`src/rtl/gated_sr_monitor.sv`:
```
// Observing-side monitor for a gated SR latch: reference model, settle-gated output checks, error reports.
// Define SRMON_SYNC_EN to pass s/r/en/q/q_bar through 2-flop synchronizers (adds 2 cycles of latency).
module gated_sr_monitor #(
  parameter int SETTLE = 2,
  parameter int CNT_W  = 8
) (
  input  logic             clk,
  input  logic             rst_n,
  input  logic             s,
  input  logic             r,
  input  logic             en,
  input  logic             q,
  input  logic             q_bar,
  output logic [1:0]       state,
  output logic             rpt_valid,
  output logic [1:0]       rpt_code,
  input  logic             rpt_ready,
  output logic             rpt_ovf,
  output logic [CNT_W-1:0] err_cnt,
  output logic [CNT_W-1:0] forbid_cnt
);

  typedef enum logic [1:0] {
    ST_UNK    = 2'd0,
    ST_ZERO   = 2'd1,
    ST_ONE    = 2'd2,
    ST_FORBID = 2'd3
  } state_t;

  localparam logic [1:0] CODE_MISMATCH  = 2'd1;
  localparam logic [1:0] CODE_NOT_COMPL = 2'd2;
  localparam logic [1:0] CODE_FORBID    = 2'd3;

  localparam logic [CNT_W-1:0] CNT_ONE = {{(CNT_W-1){1'b0}}, 1'b1};
  localparam logic [CNT_W-1:0] CNT_MAX = {CNT_W{1'b1}};

  logic w_s, w_r, w_en, w_q, w_qBar;

`ifdef SRMON_SYNC_EN
  logic [4:0] r_sync1;
  logic [4:0] r_sync2;

  always_ff @(posedge clk or negedge rst_n) begin
    if (!rst_n) begin
      r_sync1 <= 5'd0;
      r_sync2 <= 5'd0;
    end else begin
      r_sync1 <= {s, r, en, q, q_bar};
      r_sync2 <= r_sync1;
    end
  end

  assign {w_s, w_r, w_en, w_q, w_qBar} = r_sync2;
`else
  assign {w_s, w_r, w_en, w_q, w_qBar} = {s, r, en, q, q_bar};
`endif

  state_t     r_state;
  state_t     w_nextState;
  logic [3:0] r_settleCnt;
  logic       w_checkEn;
  logic       w_detValid;
  logic [1:0] w_detCode;
  logic       r_detValid;
  logic [1:0] r_detCode;
  logic       r_rptValid;
  logic [1:0] r_rptCode;
  logic       r_rptOvf;
  logic [CNT_W-1:0] r_errCnt;
  logic [CNT_W-1:0] r_forbidCnt;

  always_ff @(posedge clk or negedge rst_n) begin
    if (!rst_n) begin
      r_state     <= ST_UNK;
      r_settleCnt <= 4'd0;
    end else begin
      r_state <= w_nextState;
      if (w_nextState != r_state) begin
        r_settleCnt <= 4'(SETTLE);
      end else if (r_settleCnt != 4'd0) begin
        r_settleCnt <= r_settleCnt - 4'd1;
      end
    end
  end

  // Leaving FORBID is a race: only a decisive en=1, s!=r drive lands in a known state.
  always_comb begin
    w_nextState = r_state;
    if (r_state == ST_FORBID) begin
      if (w_en && w_s && !w_r) begin
        w_nextState = ST_ONE;
      end else if (w_en && !w_s && w_r) begin
        w_nextState = ST_ZERO;
      end else if (w_en && w_s && w_r) begin
        w_nextState = ST_FORBID;
      end else begin
        w_nextState = ST_UNK;
      end
    end else if (w_en) begin
      case ({w_s, w_r})
        2'b10:   w_nextState = ST_ONE;
        2'b01:   w_nextState = ST_ZERO;
        2'b11:   w_nextState = ST_FORBID;
        default: w_nextState = r_state;
      endcase
    end
  end

  always_comb begin
    w_checkEn  = (r_settleCnt == 4'd0) && ((r_state == ST_ZERO) || (r_state == ST_ONE));
    w_detValid = 1'b0;
    w_detCode  = 2'd0;
    if ((w_nextState == ST_FORBID) && (r_state != ST_FORBID)) begin
      w_detValid = 1'b1;
      w_detCode  = CODE_FORBID;
    end else if (w_checkEn && (w_qBar == w_q)) begin
      w_detValid = 1'b1;
      w_detCode  = CODE_NOT_COMPL;
    end else if (w_checkEn && (w_q != (r_state == ST_ONE))) begin
      w_detValid = 1'b1;
      w_detCode  = CODE_MISMATCH;
    end
  end

  always_ff @(posedge clk or negedge rst_n) begin
    if (!rst_n) begin
      r_detValid <= 1'b0;
      r_detCode  <= 2'd0;
    end else begin
      r_detValid <= w_detValid;
      r_detCode  <= w_detCode;
    end
  end

  // An accept in the same cycle frees the slot, so a new error loads back-to-back.
  always_ff @(posedge clk or negedge rst_n) begin
    if (!rst_n) begin
      r_rptValid <= 1'b0;
      r_rptCode  <= 2'd0;
      r_rptOvf   <= 1'b0;
    end else if (r_detValid) begin
      if (!r_rptValid || rpt_ready) begin
        r_rptValid <= 1'b1;
        r_rptCode  <= r_detCode;
      end else begin
        r_rptOvf <= 1'b1;
      end
    end else if (r_rptValid && rpt_ready) begin
      r_rptValid <= 1'b0;
    end
  end

  always_ff @(posedge clk or negedge rst_n) begin
    if (!rst_n) begin
      r_errCnt    <= '0;
      r_forbidCnt <= '0;
    end else if (r_detValid) begin
      if (r_errCnt != CNT_MAX) begin
        r_errCnt <= r_errCnt + CNT_ONE;
      end
      if ((r_detCode == CODE_FORBID) && (r_forbidCnt != CNT_MAX)) begin
        r_forbidCnt <= r_forbidCnt + CNT_ONE;
      end
    end
  end

  assign state      = r_state;
  assign rpt_valid  = r_rptValid;
  assign rpt_code   = r_rptCode;
  assign rpt_ovf    = r_rptOvf;
  assign err_cnt    = r_errCnt;
  assign forbid_cnt = r_forbidCnt;

endmodule
```
`config.mk`:
```
export PLATFORM = ihp-sg13g2
export DESIGN_NAME = gated_sr_monitor
export DESIGN_NICKNAME = d
export VERILOG_FILES = /design/src/rtl/gated_sr_monitor.sv
export SDC_FILE = /design/constraint.sdc
export NUM_CORES = 1
export LEC_CHECK = 0
export BUFFER_PORTS_ARGS = -buffer_cell sg13g2_buf_2
export CORE_ASPECT_RATIO = 1.4
export CORE_MARGIN = 20
export CORE_UTILIZATION = 40
export DETAILED_ROUTE_END_ITERATION = 10
export GPL_TIMING_DRIVEN = 0
export SETUP_SLACK_MARGIN = 0.4
export SKIP_LAST_GASP = 1
export SYNTH_ARGS = -nofsm -noshare
export SYNTH_HDL_FRONTEND = slang
export SYNTH_SLANG_ARGS = --single-unit
```
`constraint.sdc`:
```
create_clock -name clk -period 2.4 [get_ports clk]
set_clock_uncertainty 0.15 [all_clocks]
set_input_delay 0.36 -clock clk [delete_from_list [all_inputs] [get_ports clk]]
set_output_delay 0.36 -clock clk [all_outputs]
set_load 0.1 [all_outputs]
```
==> impl_metrics.yaml, run 1 <==
status:
  outcome: "complete, no violations"
die:
  taps: 0
  chipHeight_um: 133
  io_pins: 30
  core_area_mm2: 0.00572
  num_rows: 23
  die_x_um: 106
  start_util_pct: 43.1
  dieArea_mm2: 0.0141
routing:
  wl_metal2_mm: 2.63
  ant_nets: 0
  drt_first_pass_iters: 4
  wl_metal3_mm: 1.68
  via_count: 1093
  wirelength_mm: 4.34
  wl_per_cell_um: 23.5
  drc_errors: 0
  drt_iter0_markers: 54
  wl_metal4_um: 33
  via_per_inst: 5.91
setup_path:
  reg2reg_setup_slack_ns: 1.18
  critical_path_class: "flop to flop"
  required_ns: 2.35
  cpPeakStageDelay_ns: 0.24
  worst-endpoint-arrival_ns: 1.17
  critPathMaxFanout: 6
  reg2reg_depth: 4
  endpoint: "err_cnt[6]"
  cpMostUsedCell: "and3_1"
  end_kind: "flop"
  crit_start: "r_detValid"
  cp_cell_sequence: "and3_1 -> and3_1 -> and3_1 -> mux2_1"
  worst_setup_path_start_kind: "flop"
  r2r-end: "err_cnt[6]"
  rr_startpoint: "r_detValid"
  slowest_stage: "dfrbpq_1"
placed_design:
  gp_congestion: 0.509
  port_buffers: 29
  dpl.hpwl_mm: 3.39
clock_network:
  cts_made_buffers: 9
  path_clk_slew_ns: 0.04
  cts_root_buf: "buf_4"
  tritoncts: "done"
  post_cts_resized: 0
  cts_hold_buffers: 0
  htree_num_levels: 3
  cts_buffer_depth: 2
  clock_latency_ns: 0.21
  cts_sinks: 29
  postCtsSetupBuffers: 0
timing:
  fin_crit_sh_pct: 51.0
  slew_viol_final: 0
  fmax_mhz: 817
  worstMarginPinSlew_ns: 0.262
  finalSetupViolCount: 0
  rsz0062_at_grt: "no"
  hold_viol_final: 0
  finalCriticalPeriod_ns: 1.22
  drv_fanout: 0
  slew-limit-headroom_pct: 89.6
  tns_ns: 0
min_path:
  hold_path.class: "flop to flop"
synthesis:
  syn_inst: 137
  syn_area_mm2: 0.00247
  ys.warnings.count: 1
  synth-simple-area-share_pct: 23.1
  ys_top_cells_by_count: "dfrbpq_1, a21oi_1, inv_1, nand2b_1, nor2_1"
  synth_comb_area_leader: "simple AND/OR/NAND/NOR gates"
  yosysUniqueCellTypes: 22
  synth_compound_area_share_pct: 12.1
  synth.avg_cell_area_um2: 18.0
  synth_xor_area_share_pct: 0
  synth.area.top_cells: "dfrbpq_1, a21oi_1, mux2_1"
  synth-seq-area-share_pct: 57.6
  yosysMostFrequentCell: "dfrbpq_1"
  syn_nets: 145
  synth_top_area_cell: "dfrbpq_1"
  ys_seq_elements: 29
  synth_flop_cell: "dfrbpq_1"
  synth_top_cell_area_share_pct: 57.6
  synth_mux_area_share_pct: 4.42
power_and_ir_drop:
  p_leak_uw: 0.187
  p_total_uw: 1610
  cellPowerDensity_mw_per_mm2: 552
  irDropWorstVdd_mv: 3.23
layout:
  area_delta_synth_final_pct: 18.7
  drive_above_1_share_pct: 21.6
  fin_nets: 192
  antenna_cells: 0
grt:
  grt_util_all_layers_pct: 4.55
  grt_pass1_vias: 1090
  grt_max_degree: 9
  antenna_found_initial: 0
  grt-ovfl-total: 0
  grt_pass1_wl_mm: 6.85
run:
  max_cap_violations: 0
state kept, by name (all words and copies together) (netlist names):
| signal | count |
|---|---|
| r_settleCnt | 4 |
| r_detValid | 1 |
| rpt_code | 2 |
| state | 2 |
| r_detCode | 2 |
| forbid_cnt | 8 |
| rpt_valid | 1 |
| err_cnt | 8 |
| rpt_ovf | 1 |
kinds of logic (layout without fill, tap and decap cells):
logic type,Yosys count,after routing
AO/OA/AOI/OAI,30,30
buffers and inverters,12,60
flip-flops,29,29
multiplexers,6,6
AND/OR/NAND/NOR,60,60
worst min path at each step:
stage                   startpoint        endpoint  slack (ns)  cells after the start
floorplan           r_settleCnt[3]  r_settleCnt[3]        0.12                      2
global placement           rpt_ovf         rpt_ovf        0.13                      2
detailed placement         rpt_ovf         rpt_ovf        0.13                      2
CTS                        rpt_ovf         rpt_ovf        0.14                      2
global route               rpt_ovf         rpt_ovf        0.16                      2
finish                     rpt_ovf         rpt_ovf        0.14                      2
routing by layer:
metal / vias to the layer above / track usage, % / share of wire, %
Metal1: 596 / - / -
Metal5: - / 0 / 0
Metal2: 485 / 13.2 / 61
Metal4: 0 / 0 / 0.76
Metal3: 12 / 5.84 / 39
layout by cell type, fill, tap and decap left out:
cell / count
dfrbpq_1: 29
buf_2: 29
a21oi_1: 18
inv_1: 13
nand2b_1: 10
buf_1: 9
nor2_1: 9
buf_4: 9
nor3_1: 7
a21o_1: 6
mux2_1: 6
nand2_1: 6
nand3_1: 5
nor2b_1: 5
nand4_1: 5
and3_1: 4
o21ai_1: 4
or2_1: 2
a22oi_1: 2
and2_1: 2
and4_1: 2
nor4_2: 1
nor2_2: 1
nand3b_1: 1
critical path: cells and delay by family, from the launching register on:
| kind | cells | cell delay (ns) |
|---|---|---|
| AND/OR/NAND/NOR | 3 | 0.55 |
| multiplexers | 1 | 0.17 |
| flip-flops | 1 | 0.24 |
report_power, final:
part / total [µW] / internal [µW] / switching (µW)
sequential: 872 / 798 / 73.4
clock: 253 / 140 / 112
combinational: 490 / 119 / 371
stage by stage:
stage	cells	hold slack (ns)	setup slack [ns]	util (%)	area, µm²
2_1_floorplan	137	0.123	0.956	-	2470
3_3_place_gp	166	0.126	1.16	47.7	2730
3_5_place_dp	173	0.133	1.12	48.6	2780
4_1_cts	185	0.144	1.17	51.2	2930
5_1_grt	185	0.164	1.11	51.2	2930
6_report	185	0.139	1.18	51.2	2930
layout make-up:
class                      count  area, µm²
fill                         334       2790
buffer                         2       14.5
clock inverter                 3       16.3
clock buffer                   9        131
sequential                    29       1420
multi-input combinational     96        976
inverter                      10       54.4
timing repair buffer          36        314
No activity file was read; power rests on OpenSTA's default activity.
==> run 2, diff against run 1 <==
==> constraint.sdc (replaced) <==
create_clock -name clk -period 1.1 [get_ports clk]
set_clock_uncertainty 0.15 [all_clocks]
set_input_delay 0.165 -clock clk [delete_from_list [all_inputs] [get_ports clk]]
set_output_delay 0.165 -clock clk [all_outputs]
set_load 0.1 [all_outputs]
==> run 2 against run 1 <==
Compared with the run above: die area is the same; sequential cell count unchanged; routed wire length is 56% higher; via count is 35% higher; maximum frequency is 14% higher; clock power up 130%; sequential share of layout area down 17 points; cell count grew 32%; worst hold slack lost 0.13 ns; global-route usage grew 1.3 points.
==> impl_metrics.yaml, run 2 (same netlist as run 1, synthesis figures left out) <==
status:
  outcome: "complete, no violations"
grt:
  grt_util_all_layers_pct: 5.89
  antenna_found_initial: 0
  grt-ovfl-total: 0
  grt_max_degree: 9
  grt_pass1_vias: 1314
  grt_pass1_wl_mm: 8.68
clock_network:
  cts_root_buf: "buf_4"
  path_clk_slew_ns: 0.04
  clock_latency_ns: 0.22
  tritoncts: "done"
  cts_buffer_depth: 2
  cts_made_buffers: 9
  htree_num_levels: 3
  cts_sinks: 29
setup_path:
  path_delay_family: "simple AND/OR/NAND/NOR gates"
  crit_cells: 5
  cp.buffers_inverters: 1
  endpoint: "forbid_cnt[2]"
  crit_start: "r_detCode[0]"
  reg2reg_depth: 5
  critPathMaxFanout: 3
  cpPeakStageDelay_ns: 0.20
  rr_startpoint: "r_detCode[0]"
  reg2reg_setup_slack_ns: 0.02
  cp_cell_sequence: "nand3_1 -> buf_2 -> nor3_2 -> nor2_2 -> a21oi_1"
  worst-endpoint-arrival_ns: 1.01
  r2r-end: "forbid_cnt[2]"
  critical_path_class: "flop to flop"
  required_ns: 1.03
  slowest_stage: "dfrbpq_1"
  end_kind: "flop"
  worst_setup_path_start_kind: "flop"
routing:
  wirelength_mm: 6.76
  via_per_inst: 6.07
  via_count: 1480
  wl_per_cell_um: 27.7
  drt_iter0_markers: 128
  drc_errors: 0
  drt_first_pass_iters: 4
  ant_nets: 0
layout:
  fin_nets: 249
  area_delta_synth_final_pct: 86.0
  final_area_mm2: 0.00459
  antenna_cells: 0
  fill_cells: 191
  drive_above_1_share_pct: 47.5
  layout_common_cells: "buf_1, dfrbpq_2, buf_8"
  final_util_pct: 80.2
  layout_commonest_cell: "buf_1"
die:
  taps: 0
  core_area_mm2: 0.00572
  die_x_um: 106
  io_pins: 30
  dieArea_mm2: 0.0141
  num_rows: 23
  chipHeight_um: 133
  start_util_pct: 43.1
power_and_ir_drop:
  cellPowerDensity_mw_per_mm2: 1040
  p_leak_uw: 0.137
  p_seq_share_pct: 41.1
  p_int_uw: 3260
  switching_share_pct: 31.8
  pwr-share-clk_pct: 12.4
  irDropWorstVdd_mv: 7.98
  p_total_uw: 4790
  p_switching_uw: 1520
  power_frac_comb_pct: 46.5
placed_design:
  gp_congestion: 0.500
  dpl.hpwl_mm: 3.32
  port_buffers: 29
  dpl_cell_area_mm2: 0.00288
timing:
  drv_fanout: 0
  worstMarginPinSlew_ns: 0.223
  rsz0062_at_grt: "yes"
  hold_viol_final: 0
  slew_viol_final: 0
  fin_crit_sh_pct: 98.0
  finalSetupViolCount: 0
  slew-limit-headroom_pct: 91.1
  fmax_mhz: 928
  finalCriticalPeriod_ns: 1.08
min_path:
  hold_path.class: "input port to flop"
run:
  max_cap_violations: 0
-- run 2: final cells by class --
type	count	area (µm²)	share of cell area [%]
Inverter	10	54.4	1.19
Clock buffer	11	145	3.16
Sequential cell	29	1470	32.0
Buffer	2	47.2	1.03
Clock inverter	3	16.3	0.356
Timing Repair Buffer	93	1790	39.0
Multi-Input combinational cell	96	1070	23.3
-- run 2: per-stage QoR --
step	hold WS, ns	worst slack [ns]	instances	TNS (ns)
floorplan	0.112	-0.159	137	-0.570
global placement	0.126	-0.129	166	-0.309
detailed placement	0.136	-0.149	173	-0.411
CTS	-0.000330	0.0661	219	0
global route	-0.00718	-0.00795	244	-0.0180
finish	0.0111	0.0221	244	0
-- run 2: power by group through the flow --
stage / combinational, µW / sequential (µW) / clock (µW)
6_report: 2230 / 1970 / 592
4_1_cts: 1980 / 1950 / 599
3_5_place_dp: 1100 / 1950 / 0
3_3_place_gp: 1070 / 1940 / 0
5_1_grt: 2310 / 1980 / 654
2_1_floorplan: 276 / 2510 / 0
-- run 2: worst min path at each step --
stage / from / to / slack, ns / cells after the start
4_1_cts: s / state[1] / -0.0003 / 2
3_3_place_gp: rpt_ovf / rpt_ovf / 0.13 / 2
3_5_place_dp: rpt_ovf / rpt_ovf / 0.14 / 2
5_1_grt: s / state[1] / -0.007 / 2
6_report: s / state[1] / 0.01 / 2
2_1_floorplan: rst_n / r_detCode[0] / 0.11 / 0
-- run 2: worst reg2reg max path: stages, from the launching register on --
cell and delay, ns:
dfrbpq_1 0.20, nand3_1 0.13, buf_2 0.12, nor3_2 0.16, nor2_2 0.07, a21oi_1 0.10
-- run 2: what timing repair did --
action / 4_1_cts / 5_1_grt
pin swaps: 18 / 20
resized for setup: 101 / 28
endpoints found under the hold margin: 1 / 1
setup buffers: 32 / 25
setup endpoints to repair: 57 / 58
-- run 2: routing by layer --
layer,global-route usage [%],wire length (µm),vias up
Metal1,-,-,719
Metal2,16.4,3920,689
Metal3,8.00,2380,72
Metal4,0.102,459,0
Metal5,0,0,-
==> run 3, diff against run 2 <==
--- a/config.mk
+++ b/config.mk
@@ -5,6 +5,7 @@
 export SDC_FILE = /design/constraint.sdc
 export NUM_CORES = 1
 export LEC_CHECK = 0
+export ABC_AREA = 1
 export BUFFER_PORTS_ARGS = -buffer_cell sg13g2_buf_2
 export CORE_ASPECT_RATIO = 1.4
 export CORE_MARGIN = 20
==> run 3 against run 2 <==
Compared with the run above: the run now ends with hold timing unresolved; critical endpoint is now err_cnt[0]; synthesized cell count up 23%; combinational power is 20% lower; largest cell class is now sequential cells; utilization fell by 10 points; cell count rose by 11%; area after synthesis up 4.9%.
==> impl_metrics.yaml, run 3 <==
status:
  outcome: "finished, violations left"
  failed_checks: "hold timing"
synthesis:
  synth_flop_cell: "dfrbpq_1"
  ys.warnings.count: 1
  ys_top_cells_by_count: "nand2_1, dfrbpq_1, inv_1"
  synth_top_area_cell: "dfrbpq_1"
  yosysMostFrequentCell: "nand2_1"
  synth_top_cell_area_share_pct: 54.9
  synth-seq-area-share_pct: 54.9
  syn_area_mm2: 0.00259
  yosysUniqueCellTypes: 19
  syn_nets: 177
  synth.area.top_cells: "dfrbpq_1, nand2_1, nand3_1"
  synth.avg_cell_area_um2: 15.3
  syn_inst: 169
  ys_seq_elements: 29
power_and_ir_drop:
  p_int_uw: 2900
  power_frac_comb_pct: 41.6
  p_seq_share_pct: 44.2
  p_switching_uw: 1400
  p_leak_uw: 0.160
  irDropWorstVdd_mv: 7.24
  cellPowerDensity_mw_per_mm2: 999
  pwr-share-clk_pct: 14.2
  switching_share_pct: 32.5
grt:
  grt_pass1_vias: 1397
  grt_util_all_layers_pct: 5.52
  grt_max_degree: 9
  grt-ovfl-total: 0
  antenna_found_initial: 0
  grt_pass1_wl_mm: 8.47
routing:
  wl_metal3_mm: 2.14
  wirelength_mm: 5.86
  drt_first_pass_iters: 4
  wl_metal4_um: 159
  drc_errors: 0
  wl_metal2_mm: 3.56
  ant_nets: 0
  via_count: 1414
  via_per_inst: 5.20
  wl_per_cell_um: 21.5
  drt_iter0_markers: 56
layout:
  layout_commonest_cell: "buf_1"
  fin_nets: 276
  final_util_pct: 70.2
  drive_above_1_share_pct: 46.7
  fill_cells: 276
  layout_common_cells: "buf_1, nand2_1, dfrbpq_2"
  antenna_cells: 0
  area_delta_synth_final_pct: 66.6
  final_area_mm2: 0.00431
setup_path:
  cpMostUsedCell: "nand2_2"
  required_ns: 1.05
  end_kind: "flop"
  slowest_stage: "dfrbpq_2"
  critical_path_class: "flop to flop"
  cp_cell_sequence: "nand2_2 -> nor3_2 -> nand4_1 -> buf_4 -> nand2_2 -> nand2_2 -> nand2_2"
  worst-endpoint-arrival_ns: 1.03
  cpPeakStageDelay_ns: 0.21
  critPathMaxFanout: 5
  worst_setup_path_start_kind: "flop"
clock_network:
  clock_latency_ns: 0.22
  cts_buffer_depth: 2
  cts_sinks: 29
  cts_root_buf: "buf_4"
  htree_num_levels: 3
  path_clk_slew_ns: 0.04
  tritoncts: "done"
  cts_made_buffers: 9
timing:
  finalSetupViolCount: 0
  fmax_mhz: 925
  finalCriticalPeriod_ns: 1.08
  whs_ns: -0.0252
  slew_viol_final: 0
  tns_ns: 0
  rsz0062_at_grt: "yes"
  worstMarginPinSlew_ns: 0.218
  slew-limit-headroom_pct: 91.3
  hold_viol_final: 1
  fin_ws_ns: 0.0184
  fin_crit_sh_pct: 98.3
  drv_fanout: 0
die:
  die_x_um: 108
  num_rows: 24
  io_pins: 30
  taps: 0
  dieArea_mm2: 0.0146
  core_area_mm2: 0.00614
  start_util_pct: 42.1
  chipHeight_um: 135
placed_design:
  pre_cts_ws_ns: -0.112
  dpl_cell_area_mm2: 0.00300
  port_buffers: 29
  gp_congestion: 0.494
  dpl.hpwl_mm: 3.41
run:
  max_cap_violations: 0
min_path:
  hold_path.class: "input port to flop"
[run 3: repair_timing]
item,4_1_cts,5_1_grt
pin swaps,15,20
endpoints found under the hold margin,1,1
setup buffers,29,23
gates resized for setup,69,35
endpoints found under the setup margin,49,53
[run 3: metal layers]
layer / GRT usage [%] / vias up / part of all wire, %
Metal1: - / 767 / -
Metal5: 0 / - / 0
Metal3: 7.69 / 29 / 37
Metal2: 15.2 / 618 / 61
Metal4: 0 / 0 / 2.7
[run 3: worst max-delay path, delay by kind of cell (launching register included)]
kind / cells / cell delay [ns]
simple gates: 6 / 0.48
flops: 1 / 0.21
buf+inv: 1 / 0.13
[run 3: final cells by class]
class / count / area, µm² / area share (%)
plain buffers: 2 / 16.3 / 0.379
clock buffers: 12 / 152 / 3.54
clock inverters: 3 / 16.3 / 0.379
inverters: 23 / 147 / 3.41
multi-input cells: 115 / 1160 / 26.9
flip-flops and latches: 29 / 1470 / 34.0
repair buffers: 88 / 1350 / 31.4
[run 3: final timing paths]
check                           start       endpoint  slack [ns]  cells after the start
min                         rpt_ready      rpt_valid       -0.03                      2
max reg2reg                err_cnt[0]     err_cnt[0]        0.02                      7
min reg2reg                   rpt_ovf        rpt_ovf        0.15                      1
min in group asynchronous       rst_n       state[0]        0.27                      3
max in group asynchronous       rst_n  forbid_cnt[7]        0.43                      3
max                        err_cnt[0]     err_cnt[0]        0.02                      7
[run 3: logic make-up after synthesis]
group	share of synthesized area [%]
compound gates	6.31
xor+xnor	4.49
buf+inv	5.40
flops	54.9
simple gates	28.9
[run 3: power by group through the flow]
stage	Combinational, µW	Sequential, µW	Clock (µW)
6_report	1790	1910	611
5_1_grt	1880	1920	683
4_1_cts	1580	1900	622
3_5_place_dp	1030	1900	0
3_3_place_gp	1010	1900	0
2_1_floorplan	280	2420	0
[run 3: metrics by stage]
stage / instances / power (µW)
after global routing: 272 / 4480
final: 272 / 4310
after CTS: 249 / 4110
after detailed placement: 205 / 2930
after global placement: 198 / 2900
after floorplan: 169 / 2700
